File: src/rtl/reset_sequencer_pkg.sv
// rtl/reset_sequencer_pkg.sv - shared halt-bus and sequencer state definitions
//
// Purpose : the definitions that the common header carries, plus the typed
//           state enum built from them.
//           HALTBUSWIDTH / HALT_SIM : halt bus width and the bit this block drives.
//           RSEQ_*                  : sequencer state encodings.
// Ports   : none (package).
`ifndef RESET_SEQUENCER_COMMON_VH
`define RESET_SEQUENCER_COMMON_VH
`define HALTBUSWIDTH  2
`define HALT_SIM      0
`define RSEQ_HOLD     2'd0
`define RSEQ_HALT_REL 2'd1
`define RSEQ_RST_REL  2'd2
`define RSEQ_RUN      2'd3
`endif

package reset_sequencer_pkg;

  localparam int HALT_BUS_W  = `HALTBUSWIDTH;
  localparam int HALT_SIM_IX = `HALT_SIM;

  typedef enum logic [1:0] {
    ST_HOLD     = `RSEQ_HOLD,
    ST_HALT_REL = `RSEQ_HALT_REL,
    ST_RST_REL  = `RSEQ_RST_REL,
    ST_RUN      = `RSEQ_RUN
  } rseq_state_e;

endpackage

File: src/rtl/sync_ff.sv
// rtl/sync_ff.sv - multi-stage flop synchronizer with async reset value
//
// Purpose : brings an asynchronous level into the clk domain.
// Ports   : clk_i  - destination clock
//           rst_i  - asynchronous active-high reset, loads RESET_VAL
//           d_i    - asynchronous input level
//           q_o    - synchronized level, STAGES edges behind d_i
module sync_ff #(
  parameter int   STAGES    = 2,
  parameter logic RESET_VAL = 1'b0
) (
  input  logic clk_i,
  input  logic rst_i,
  input  logic d_i,
  output logic q_o
);

  logic [STAGES-1:0] chain_q;
  logic [STAGES-1:0] chain_d;

  assign chain_d = {chain_q[STAGES-2:0], d_i};

  always_ff @(posedge clk_i or posedge rst_i) begin
    if (rst_i) begin
      chain_q <= {STAGES{RESET_VAL}};
    end else begin
      chain_q <= chain_d;
    end
  end

  assign q_o = chain_q[STAGES-1];

endmodule

File: src/rtl/reset_sequencer.sv
// rtl/reset_sequencer.sv - staged halt/reset release sequencer with restart
//
// Purpose : holds the core halted and all reset domains asserted after reset
//           or a restart request, then releases halt, then each domain in
//           turn on fixed cycle thresholds.
// Ports   : clk         - clock
//           reset       - asynchronous active-high reset
//           sw_req      - synchronous one-cycle restart request
//           ext_req_n   - asynchronous active-low restart button (level)
//           halt_out    - 1 while the core is halted
//           reset_n_out - per-domain active-low resets
//           busy        - 1 until the last domain is released
//           done        - one-cycle pulse on the edge the last domain releases
module reset_sequencer
  import reset_sequencer_pkg::*;
#(
  parameter int HALT_CYCLES  = 40,
  parameter int RESET_CYCLES = 50,
  parameter int NCHAN        = 1,
  parameter int STAGGER      = 0,
  parameter int SYNC_STAGES  = 2,
  parameter int CNT_W        = 8
) (
  input  logic             clk,
  input  logic             reset,
  input  logic             sw_req,
  input  logic             ext_req_n,
  output logic             halt_out,
  output logic [NCHAN-1:0] reset_n_out,
  output logic             busy,
  output logic             done
);

  localparam int LAST_CYCLE = RESET_CYCLES + (NCHAN - 1) * STAGGER;

  localparam logic [CNT_W-1:0] HALT_TH  = CNT_W'(HALT_CYCLES);
  localparam logic [CNT_W-1:0] RESET_TH = CNT_W'(RESET_CYCLES);
  localparam logic [CNT_W-1:0] LAST_TH  = CNT_W'(LAST_CYCLE);

  if (longint'(LAST_CYCLE) > ((longint'(1) << CNT_W) - 1)) begin : g_cnt_w_chk
    $error("reset_sequencer: CNT_W too narrow for the release schedule");
  end
  if (RESET_CYCLES < HALT_CYCLES) begin : g_order_chk
    $error("reset_sequencer: RESET_CYCLES must be >= HALT_CYCLES");
  end
  if (NCHAN < 1 || NCHAN > 16) begin : g_nchan_chk
    $error("reset_sequencer: NCHAN must be 1..16");
  end
  if (SYNC_STAGES < 2) begin : g_sync_chk
    $error("reset_sequencer: SYNC_STAGES must be >= 2");
  end

  logic ext_sync_n;

  sync_ff #(
    .STAGES    (SYNC_STAGES),
    .RESET_VAL (1'b1)
  ) u_ext_sync (
    .clk_i (clk),
    .rst_i (reset),
    .d_i   (ext_req_n),
    .q_o   (ext_sync_n)
  );

  logic req;
  assign req = sw_req | ~ext_sync_n;

  rseq_state_e      state_q, state_d;
  logic [CNT_W-1:0] cnt_q, cnt_d;
  logic             halt_q, halt_d;
  logic [NCHAN-1:0] rst_n_q, rst_n_d;
  logic             busy_q, busy_d;
  logic             done_q, done_d;

  // Every output is derived from the next count, so releases happen on the
  // very edge the count reaches its threshold.
  always_comb begin
    cnt_d   = cnt_q;
    state_d = state_q;
    if (req) begin
      cnt_d   = '0;
      state_d = ST_HOLD;
    end else begin
      if (state_q != ST_RUN) begin
        cnt_d = cnt_q + 1'b1;
      end
      if (cnt_d >= LAST_TH) begin
        state_d = ST_RUN;
      end else if (cnt_d >= RESET_TH) begin
        state_d = ST_RST_REL;
      end else if (cnt_d >= HALT_TH) begin
        state_d = ST_HALT_REL;
      end else begin
        state_d = ST_HOLD;
      end
    end
    halt_d = req || (cnt_d < HALT_TH);
    busy_d = (state_d != ST_RUN);
    done_d = (state_d == ST_RUN) && (state_q != ST_RUN);
  end

  for (genvar ch = 0; ch < NCHAN; ch++) begin : g_chan
    localparam logic [CNT_W-1:0] CH_TH = CNT_W'(RESET_CYCLES + ch * STAGGER);
    assign rst_n_d[ch] = !req && (cnt_d >= CH_TH);
  end

  always_ff @(posedge clk or posedge reset) begin
    if (reset) begin
      state_q <= ST_HOLD;
      cnt_q   <= '0;
      halt_q  <= 1'b1;
      rst_n_q <= '0;
      busy_q  <= 1'b1;
      done_q  <= 1'b0;
    end else begin
      state_q <= state_d;
      cnt_q   <= cnt_d;
      halt_q  <= halt_d;
      rst_n_q <= rst_n_d;
      busy_q  <= busy_d;
      done_q  <= done_d;
    end
  end

  assign halt_out    = halt_q;
  assign reset_n_out = rst_n_q;
  assign busy        = busy_q;
  assign done        = done_q;

endmodule

File: config.mk
export PLATFORM = asap7
export DESIGN_NAME = reset_sequencer
export DESIGN_NICKNAME = d
export VERILOG_FILES = /design/src/rtl/reset_sequencer_pkg.sv /design/src/rtl/sync_ff.sv /design/src/rtl/reset_sequencer.sv
export SDC_FILE = /design/constraint.sdc
export NUM_CORES = 1
export LEC_CHECK = 0
export BUFFER_PORTS_ARGS = -buffer_cell BUFx2_ASAP7_75t_R
export CORE_MARGIN = 2.5
export CORE_UTILIZATION = 27
export CORNER = BC
export DETAILED_ROUTE_END_ITERATION = 7
export PLACE_DENSITY = 0.56
export SLEW_MARGIN = 30
export SYNTH_ARGS = -nofsm -noshare
export SYNTH_HDL_FRONTEND = slang
export SYNTH_HIERARCHICAL = 1
export SYNTH_MINIMUM_KEEP_SIZE = 0
export SYNTH_SLANG_ARGS = --single-unit
File: constraint.sdc
# times in ps, capacitances in fF
create_clock -name clk -period 160 [get_ports clk]
set_input_delay 8 -clock clk [delete_from_list [all_inputs] [get_ports clk]]
set_output_delay 8 -clock clk [all_outputs]
set_load 10 [all_outputs]
=== Word level (Yosys, flattened, before mapping) ===
Cells that the tools add are included.

* Register bits after elaboration: 16
* Logic and storage cells: 27

* Add/subtract/negate cells: 1
* Magnitude comparators: 4
* Equality and inequality tests: 3
* Mux-type cells: 6
* Bitwise logic cells: 2
* Reduce and logical (&&, ||, !) cells: 4

{| class="wikitable"
|+ Operator list
! operator !! count
|-
| 8-bit by 6-bit greater-or-equal comparator with 1-bit output, second input constant || 3
|-
| 8-bit two-way mux || 3
|-
| 8-bit by 1-bit adder with 8-bit output, second input constant || 1
|-
| 8-bit by 6-bit less-than comparator with 1-bit output, second input constant || 1
|-
| 2-bit two-way mux || 2
|-
| 2-bit != test, second input constant || 2
|-
| 2-bit equality test, second input constant || 1
|-
| 1-bit logical AND || 2
|-
| 1-bit zero test || 1
|-
| 1-bit logical OR || 1
|-
| 1-bit two-way mux || 1
|-
| 1-bit inverter || 1
|-
| 1-bit OR || 1
|}

=== Longest topological paths before layout ===
Gate-level depths: netlist (run 1).

* Depth in word-level cells: 9
* Depth in mapped cells: 6

=== By module ===
The synthesis (run 1) kept the hierarchy.

{| class="wikitable"
|+ Modules (own cells, without submodules)
! module !! instances !! cells an instance !! area an instance (µm²)
|-
| reset_sequencer || 1 || 76 || 11.416
|-
| sync_ff || 1 || 6 || 1.021
|}

=== Worst setup path after synthesis (run 1) ===
No wires, ideal clock.

* Path kind: register to register
* Start: reg cnt_q[0]
* End: reg done_q, in the netlist done
* Data arrival time: 151.7 ps
* Required time: 144.4 ps
* Path slack: -7.2 ps
* Stages on the path, launching flop included: 6
* Path buffers: 1
* Period minus slack after synthesis: 167.2 ps
* Cells stage by stage: DFFASRHQNx1 -> BUFx6f -> OR4x1 -> OR3x1 -> AO221x2 -> AOI21x1

* Cells in the longest elaborated chain, start to end: 9
* Elaborated cells on any way between the ends: 10
* Those cells by class: 1 x add/sub; 2 x order compare; 1 x eq/ne; 5 x mux; 1 x reduce/logical

{| class="wikitable"
|+ Ends and longest elaborated chain
! element !! line !! RTL
|-
| start, declared || reset_sequencer.sv:69 || <nowiki>logic [CNT_W-1:0] cnt_q, cnt_d;</nowiki>
|-
| start signal, assigned || reset_sequencer.sv:117 || <nowiki>cnt_q <= cnt_d;</nowiki>
|-
| 8-bit by 1-bit adder with 8-bit output || reset_sequencer.sv:85 || <nowiki>cnt_d = cnt_q + 1'b1;</nowiki>
|-
| 8-bit two-way mux * || reset_sequencer.sv:84 || <nowiki>if (state_q != ST_RUN) begin</nowiki>
|-
| 8-bit two-way mux * || reset_sequencer.sv:80 || <nowiki>if (req) begin</nowiki>
|-
| 8-bit by 6-bit greater-or-equal comparator with 1-bit output || reset_sequencer.sv:91 || <nowiki>end else if (cnt_d >= HALT_TH) begin</nowiki>
|-
| 1-bit two-way mux || reset_sequencer.sv:91 ||
|-
| 2-bit two-way mux * || reset_sequencer.sv:87 || <nowiki>if (cnt_d >= LAST_TH) begin</nowiki>
|-
| 2-bit two-way mux * || reset_sequencer.sv:80 ||
|-
| 2-bit equality test * || reset_sequencer.sv:99 || <nowiki>done_d = (state_d == ST_RUN) && (state_q != ST_RUN);</nowiki>
|-
| 1-bit logical AND * || reset_sequencer.sv:99 ||
|-
| via done_d || reset_sequencer.sv:73 || <nowiki>logic done_q, done_d;</nowiki>
|-
| end signal, assigned || reset_sequencer.sv:121 || <nowiki>done_q <= done_d;</nowiki>
|-
| end, declared || reset_sequencer.sv:73 ||
|}

Mark *: on every way through the listed nets, which the timed path passes. The rest lies on a longest branch. The select of a mux whose other input is x is not followed.

=== Final worst setup path (run 1) ===
* Start: reg cnt_q[2]
* End: reg state_q[0]

* Cells in the longest elaborated chain, start to end: 7
* Elaborated cells on any way between the ends: 8
* Those cells by class: 1 x add/sub; 2 x order compare; 5 x mux

{| class="wikitable"
|+ Ends and longest elaborated chain
! element !! line !! RTL
|-
| 8-bit by 1-bit adder with 8-bit output || reset_sequencer.sv:85 ||
|-
| 8-bit two-way mux * || reset_sequencer.sv:84 ||
|-
| 8-bit two-way mux * || reset_sequencer.sv:80 ||
|-
| 8-bit by 6-bit greater-or-equal comparator with 1-bit output || reset_sequencer.sv:91 ||
|-
| 1-bit two-way mux || reset_sequencer.sv:91 ||
|-
| 2-bit two-way mux * || reset_sequencer.sv:87 ||
|-
| 2-bit two-way mux * || reset_sequencer.sv:80 ||
|-
| via state_d[0] || reset_sequencer.sv:68 || <nowiki>rseq_state_e state_q, state_d;</nowiki>
|-
| end signal, assigned || reset_sequencer.sv:116 || <nowiki>state_q <= state_d;</nowiki>
|-
| end, declared || reset_sequencer.sv:68 ||
|}

Marked as above.

==> results of run 1 <==
[placed cells by master (no fill, tap or decap)]
cell	count
AO21x1	2
AND3x1	4
XOR2x2	1
OR5x1	1
OAI21x1	1
BUFx2	17
OR3x2	1
OA21x2	2
AND4x1	1
NOR2x2	1
BUFx3	19
INVx1	11
BUFx6f	1
AND2x2	7
AND2x4	1
OA31x2	3
NAND2x1	3
NOR2x1	1
TIEHIx1	15
NOR3x1	1
INVx3	3
AO31x2	1
AND5x2	1
AOI21x1	3
XNOR2x2	4
DFFASRHQNx1	15
AO221x2	1
OR4x1	1
OR2x2	2
OR3x1	4
INVx4	1
[stage by stage]
step	setup slack (ps)	utilization (%)	cells	hold slack [ps]	instance area (um2)
final	-12.5	39.8	177	5.58	17.3
after global routing	-17.7	39.8	177	4.66	17.3
after CTS	-12.6	39.8	177	4.47	17.3
after detailed placement	-13.5	36.8	161	7.49	16.0
after global placement	-11.1	36.8	161	6.97	16.0
after floorplan	-6.14	-	95	-10.6	13.3
[routing by layer]
layer  part of all wire (%)  track usage [%]
M7                        0                0
M3                       49             4.33
M5                      2.2            0.768
M6                        0                0
M2                       39             4.34
M4                      9.3             1.45
[cells by family (layout without fill, tap and decap cells)]
logic type                after synthesis  in the layout  synth area share [%]
other                                   2             15                 0.703
AOI/OAI and AO/OA                      13             13                  15.2
DFF                                    15             15                  45.7
and+or+nand+nor                        29             29                  22.3
buffers and inverters                  18             52                  9.61
xor gates and xnor gates                5              5                  6.45
[critical path: stages, from the launching register on]
cell and delay, ps:
DFFASRHQNx1 56, OR2x2 24, OR3x1 27, XOR2x2 30, OA31x2 21
[worst paths after layout]
kind / start / endpoint / slack, ps / cells after the start
max: cnt_q[2]$_DFF_PP0_ / state_q[0]$_DFF_PP0_ / -13 / 4
min: reset / u_ext_sync/chain_q[1]$_DFF_PP1_ / 6 / 5
max reg2reg: cnt_q[2]$_DFF_PP0_ / state_q[0]$_DFF_PP0_ / -13 / 4
min reg2reg: u_ext_sync/chain_q[0]$_DFF_PP1_ / u_ext_sync/chain_q[1]$_DFF_PP1_ / 35 / 1
max in group asynchronous: reset / state_q[0]$_DFF_PP0_ / 104 / 5
min in group clk: sw_req / cnt_q[2]$_DFF_PP0_ / 9 / 4
[area by class of cell]
type	count	area share (%)
inverters	15	4.56
well taps	48	8.10
flip-flops and latches	15	32.9
clock buffers	4	1.69
tie cells	15	3.80
multi-input cells	47	33.0
repair buffers	33	15.9
[registers in the layout, indices dropped and copies added (netlist names)]
name and flops:
cnt_q 8, u_ext_sync/chain_q 2, busy 1, done 1, halt_out 1, reset_n_out 1
state_q 1
[timing repair]
action / 4_1_cts / 5_1_grt
setup endpoints to repair: 7 / 9
setup buffers: 6 / 0
pin swaps: 4 / 3
endpoints found under the hold margin: 10 / 0
hold buffers: 6 / 0
[power by group]
| group | leakage (uW) | switching (uW) | total, uW | internal (uW) |
|---|---|---|---|---|
| Sequential | 0.00160 | 1.70 | 91.5 | 89.8 |
| Clock | 0.000174 | 44.7 | 78.1 | 33.3 |
| Combinational | 0.00796 | 14.3 | 25.7 | 11.4 |
==> summary.md, run 1 <==
| Metric | Value |
|---|---|
| HP Class | primary input to asynchronous set/reset pin |
| Post-CTS resize count | 0 |
| Die Width | 11.8 um |
| Commonest cells post-synth | 15 x DFFASRHQNx1, 11 x INVx1, 7 x AND2x2 |
| Total power | between 150 and 200 uW |
| Cell with the most instances after synthesis | DFFASRHQNx1 |
| Initial DRC Count | 32 |
| Initial Utilization | between 20% and 30% |
| Routed len/inst | 1.28 um |
| Crit path kind | flop to flop |
| Area share of the largest cell type after synthesis | a little under half |
| Clock Root Buffer | BUFx2 |
| Num Clock Sinks | 15 |
| DRT Pass-1 Iters | 2 |
| First-pass GRT wire length | roughly 380 um |
| Largest net degree at the start of global routing | 9 |
| Final hold vios | 0 |
| Worst setup SP type | flop |
| M2 Routed Length | 89 um |
| Vias | 833 |
| H-Tree Depth | 1 |
| Synth Cell Area | 12.4 um2 |
| Critical path arrival | between 150 and 200 ps |
| Die area | roughly 140 um2 |
| Status | complete, but fails checks |
| Ys Warns | 33 |
| Ports | 8 |
| Wire length on M3 | approximately 110 um |
| Final worst-path cycle share | 108% |
| Grt total ovfl | 0 |
| Filler cell count in the final layout | just under 200 |
| GRT Total Usage | roughly 2.2% |
| Maximum VDD drop | 2.35 mV |
| Pleak | 0.00974 uW |
| Die boundary height | 11.8 um |
| CTS Buffer Depth | 2 |
| Sequential area share after synthesis | approximately 46% |
| DRC | 0 |
| Max-Cap Viols | 0 |
| F_max | about 5800 MHz |
| Worst EP required | 179 ps |
| Synthesized flop and latch total | 15 |
| Via-to-Cell Ratio | between 4 and 5 |
| Number of global-route vias before repair | between 800 and 900 |
| Area of the multi-input gates | 5.70 um2 |
| Most used flip-flop cell after synthesis | DFFASRHQNx1 |
| RD Place Congestion | 0.473 |
| M4 wire len | roughly 21 um |
| Mapped Avg Cell Area | approximately 0.15 um2 |
| Reg area | roughly 5.7 um2 |
| I/O Buffers | 7 |
| Remaining antenna violation count | 0 |
| Ys async rst share | 100% |
| Fin Clk Skew | about 2.5 ps |
| Share of cells above drive strength 1 | between 50 and 60% |
| Synth-to-layout area growth | 38.9% |
| Worst-path fanout max | 5 |
| Reg clk slew, reported paths | roughly 20 ps |
| Instance count of the mapped netlist | 82 |
| Setup WS post-layout | -12.5 ps |
| CP Capture Type | flop |
| Unrepaired setup endpoints after global routing | true |
| Max transition margin | 82.6% |
| Worst-Skew Late Latency | about 32 ps |
| Ant diodes | 0 |
| Core ar. | between 40 and 50 um2 |
| Rows | 24 |
| # setup viols final | 7 |
| Violated checks | setup timing |
| Total negative slack | -52.7 ps |
| Synth cell types | 29 |
| Minimum clock period | about 170 ps |
| Area leader, netlist | DFFASRHQNx1 |
| Nets | 134 |
| Post-detail-place hpwl | 179 um |
| P per Cell Area | between 10000 and 15000 nW/um2 |
| Top cells by area, synth | DFFASRHQNx1 46%, OA31x2 5.3%, XNOR2x2 5.2% |
| Worst slew pin tran | between 50 and 60 ps |
| CTS tree | done |
| Max Slew Vio Count | 0 |
| Total routed wirelength | around 230 um |
| Cts bufs inserted | 3 |
Note: power is estimated with default switching activity, not from simulation.
==> run 2: changes to the inputs <==
PLACE_DENSITY = 0.54   (was 0.56)
clock period = 180 ps   (was 160 ps; I/O delays follow)
==> summary.md, run 2 (synthesis results as in run 1) <==
| Metric | Value |
|---|---|
| Initial Utilization | approximately 29% |
| P per Cell Area | around 11000 nW/um2 |
| First-pass GRT wire length | between 300 and 400 um |
| Synth-to-layout area growth | 26.7% |
| Clock Root Buffer | BUFx2 |
| Num Clock Sinks | 15 |
| Total negative slack | 0 ps |
| Remaining antenna violation count | 0 |
| Sw power | 54.3 uW |
| Share of cells above drive strength 1 | between 40% and 50% |
| Critical path arrival | around 200 ps |
| Initial DRC Count | 22 |
| DRC | 0 |
| Die area | roughly 140 um2 |
| CTS Buffer Depth | 2 |
| Reg clk slew, reported paths | 20 ps |
| Pleak | around 0.0077 uW |
| P_int | roughly 120 uW |
| Clk network pwr share | around two fifths |
| Rows | 24 |
| Die boundary height | roughly 12 um |
| Crit path kind | flop to flop |
| Fin Clk Skew | ~2.0 ps |
| GRT Total Usage | 1.95% |
| Worst EP required | between 150 and 200 ps |
| Most common cell after layout, fill and taps aside | BUFx2 |
| Worst setup SP type | flop |
| Post-detail-place hpwl | about 160 um |
| F_max | around 5700 MHz |
| Routed len/inst | 1.23 um |
| HP Class | primary input to asynchronous set/reset pin |
| Post-CTS resize count | 0 |
| Max Slew Vio Count | 0 |
| # setup viols final | 0 |
| RD Place Congestion | 0.471 |
| Vias | between 700 and 800 |
| Via-to-Cell Ratio | about 4.6 |
| Largest register FFs | 8 |
| Max-Cap Viols | 0 |
| Worst hold slack | approximately 5.7 ps |
| Reg power frac | about 47% |
| Worst slew pin tran | between 80 and 90 ps |
| Minimum clock period | ~180 ps |
| Final hold vios | 0 |
| Number of global-route vias before repair | about 730 |
| H-Tree Depth | 1 |
| DRT Pass-1 Iters | 2 |
| Maximum VDD drop | 1.81 mV |
| I/O Buffers | 7 |
| CTS tree | done |
| Largest Register | cnt_q |
| Worst-Skew Late Latency | between 30 and 40 ps |
| Net Sw Frac | a little under a third |
| Most frequent cells in the layout | 17 x BUFx2, 15 x DFFASRHQNx1, 15 x TIEHIx1 |
| Ports | 8 |
| Ant diodes | 0 |
| Largest net degree at the start of global routing | 14 |
| Grt total ovfl | 0 |
| Die Width | between 10 and 15 um |
| Final worst-path cycle share | a little over nine tenths |
| Status | finished, final reports clean |
| Top Registers | cnt_q: 8 flops, u_ext_sync/chain_q: 2 flops |
| Max transition margin | 73.6% |
| Gate power share | 11.9% |
| Nets | 120 |
| Unrepaired setup endpoints after global routing | false |
| CP Capture Type | flop |
| Total routed wirelength | around 200 um |
| Worst-path fanout max | 5 |
| Core ar. | ~43 um2 |
| Cts bufs inserted | 3 |
-- run 2: changes by cell type in the layout (fill, tap and decap cells not counted), sizes merged --
cell	previous run	this run
BUF	37	23
-- run 2: path summary, 6_finish.rpt --
check                                           startpoint                               to  slack, ps  cells after the start
max in group asynchronous                            reset               halt_out$_DFF_PP1_        134                      3
max                                     cnt_q[2]$_DFF_PP0_                   busy$_DFF_PP1_          4                      4
min reg2reg                u_ext_sync/chain_q[0]$_DFF_PP1_  u_ext_sync/chain_q[1]$_DFF_PP1_         36                      1
min                                                  reset               cnt_q[0]$_DFF_PP0_          6                      3
max reg2reg                             cnt_q[2]$_DFF_PP0_                   busy$_DFF_PP1_          4                      4
min in group clk                                    sw_req               cnt_q[1]$_DFF_PP0_          9                      4
-- run 2: layer usage --
metal	track usage, %	wire length, um	vias to the layer above
M5	0.798	4	0
M1	-	-	315
M7	0	0	-
M4	1.24	17	4
M6	0	0	0
M3	3.47	91	14
M2	4.08	89	424
-- run 2: area by class of cell --
cell class,instances,area [um2]
fill,216,27.6
sequential,15,5.69
multi-input combinational,47,5.47
timing repair buffer,19,1.47
tap,48,1.40
inverter,15,0.787
tie,15,0.656
clock buffer,4,0.292
-- run 2: metrics by stage --
| step | instance area (um2) | util (%) | power [uW] | instances | worst slack, ps |
|---|---|---|---|---|---|
| 2_1_floorplan | 13.0 | - | 98.6 | 95 | 12.8 |
| 3_3_place_gp | 15.0 | 34.6 | 102 | 153 | 7.58 |
| 3_5_place_dp | 15.0 | 34.6 | 102 | 153 | 7.25 |
| 4_1_cts | 15.8 | 36.3 | 175 | 163 | 3.84 |
| 5_1_grt | 15.8 | 36.3 | 180 | 163 | 0.476 |
| 6_report | 15.8 | 36.3 | 173 | 163 | 3.77 |
-- run 2: what timing repair did --
action | in CTS | in global routing
setup buffers | 0 | 0
endpoints found under the hold margin | 14 | 0
hold buffers | 6 | 0
-- run 2: critical path, stage by stage (launching register included) --
cell and delay, ps:
DFFASRHQNx1 57, NOR3x1 18, AND5x1 40, AO221x2 32, AND2x4 15
-- run 2: power groups by stage --
stage,sequential [uW],clock [uW],combinational (uW)
after floorplan,83.4,0,15.3
after global placement,83.9,0,17.9
after detailed placement,84.0,0,17.9
after CTS,81.4,73.1,20.7
after global routing,81.4,77.1,21.9
final,81.4,70.6,20.6
==> run 3: changes to the inputs <==
REMOVE_ABC_BUFFERS = 1   (was default)
==> summary.md, run 3 (synthesis results as in run 1) <==
| Metric | Value |
|---|---|
| Total negative slack | 0 ps |
| Top Registers | cnt_q: 8 flops, u_ext_sync/chain_q: 2 flops |
| Max transition margin | ~84% |
| Largest net degree at the start of global routing | 9 |
| CTS tree | done |
| RD Place Congestion | roughly 0.47 |
| Num Clock Sinks | 15 |
| Largest register FFs | 8 |
| CP Capture Type | flop |
| Initial Utilization | 28.7% |
| Pleak | 0.00791 uW |
| Post-detail-place hpwl | between 150 and 200 um |
| Via-to-Cell Ratio | around 4.7 |
| H-Tree Depth | 1 |
| Worst-path fanout max | 5 |
| F_max | between 5000 and 6000 MHz |
| Minimum clock period | about 180 ps |
| Clock Root Buffer | BUFx2 |
| CTS Buffer Depth | 2 |
| Worst R2R End | state_q[0]$_DFF_PP0_ |
| Filler cell count in the final layout | 214 |
| Largest Register | cnt_q |
| # setup viols final | 0 |
| Number of global-route vias before repair | 733 |
| Reg clk slew, reported paths | approximately 20 ps |
| Worst slew pin tran | about 50 ps |
| Max-Cap Viols | 0 |
| Critical path arrival | around 200 ps |
| Core ar. | between 40 and 50 um2 |
| Internal reg-to-reg setup slack | approximately 3.3 ps |
| Status | finished, final reports clean |
| Final Util | 36.7% |
| Routed len/inst | roughly 1.2 um |
| Crit path kind | flop to flop |
| Reg2Reg Depth | 4 |
| Unrepaired setup endpoints after global routing | false |
| Maximum VDD drop | roughly 1.9 mV |
| Worst setup SP type | flop |
| Initial DRC Count | 5 |
| Grt total ovfl | 0 |
| Die Width | approximately 12 um |
| DRT Pass-1 Iters | 2 |
| DRC | 0 |
| Ant diodes | 0 |
| Most frequent cells in the layout | 17 x BUFx2, 15 x DFFASRHQNx1, 15 x TIEHIx1 |
| Final Non-Filler Cells | around 170 |
| Vias | between 700 and 800 |
| Final hold vios | 0 |
| HP Class | primary input to asynchronous set/reset pin |
| Area of the multi-input gates | between 5 and 6 um2 |
| Worst-Skew Late Latency | 32 ps |
| Cts bufs inserted | 3 |
| Post-CTS resize count | 0 |
| Nets | around 120 |
| Critical path endpoint | state_q[0]$_DFF_PP0_ |
| Crit path from | cnt_q[2]$_DFF_PP0_ |
| Synth-to-layout area growth | 28.1% |
| Worst R2R Start | cnt_q[2]$_DFF_PP0_ |
| Most common cell after layout, fill and taps aside | BUFx2 |
| Total routed wirelength | slightly above 200 um |
| Remaining antenna violation count | 0 |
| P per Cell Area | around 11000 nW/um2 |
| Reg area | roughly 5.7 um2 |
| Worst hold slack | slightly above 6 ps |
| Dpl cells | roughly 150 |
| GRT Total Usage | just under 2% |
| Die boundary height | 11.8 um |
| Final worst-path cycle share | a little over nine tenths |
| Max Slew Vio Count | 0 |
| Ports | 8 |
| First-pass GRT wire length | 332 um |
| Die area | 139 um2 |
| Share of cells above drive strength 1 | between 40% and 50% |
| Rows | 24 |
| Fin Clk Skew | 2.51 ps |
| I/O Buffers | 7 |
| Worst EP required | just under 200 ps |
run 3: changes by cell type in the layout (fill, tap and decap cells not counted), sizes merged:
cell and delta:
BUF +2
run 3: repair_timing:
| item | in CTS | in global routing |
|---|---|---|
| hold buffers | 6 | 0 |
| setup buffers | 0 | 1 |
| hold endpoints to repair | 9 | 0 |
| endpoints found under the setup margin | 0 | 1 |
run 3: final cells by class:
cell class                 instances  share of cell area, %
timing repair buffer              21                   10.3
multi-input combinational         47                   34.3
inverter                          15                   4.94
tap                               48                   8.78
tie                               15                   4.12
clock buffer                       4                   1.83
sequential                        15                   35.7
run 3: through the flow:
stage	total power [uW]	setup slack (ps)	area, um2
2_1_floorplan	96.8	6.59	12.6
4_1_cts	174	2.03	15.8
3_5_place_dp	102	5.93	15.1
5_1_grt	180	1.29	15.9
6_report	172	3.33	15.9
3_3_place_gp	102	6.98	15.1
run 3: report_power, final:
part,switching [uW],internal [uW]
registers,1.83,79.9
logic,11.7,9.39
clock network,39.8,29.6
run 3: critical path, cell delays in order (launching register included):
cell         delay (ps)
DFFASRHQNx1          57
OR2x2                27
OR3x1                29
XOR2x2               30
OA31x2               20
run 3: metal layers:
layer	global-route usage, %	wire, um	vias up
M7	0	0	-
M6	0	0	0
M5	0.798	4	0
M4	1.10	21	5
M3	3.62	101	23
M2	3.97	77	431
M1	-	-	319
run 3: worst min-delay path by stage:
| stage | endpoint | cells after the start |
|---|---|---|
| after floorplan | u_ext_sync/chain_q[0]$_DFF_PP1_ | 1 |
| after global placement | u_ext_sync/chain_q[1]$_DFF_PP1_ | 2 |
| after detailed placement | u_ext_sync/chain_q[0]$_DFF_PP1_ | 2 |
| after CTS | u_ext_sync/chain_q[0]$_DFF_PP1_ | 5 |
| after global routing | u_ext_sync/chain_q[1]$_DFF_PP1_ | 5 |
| final | u_ext_sync/chain_q[1]$_DFF_PP1_ | 5 |
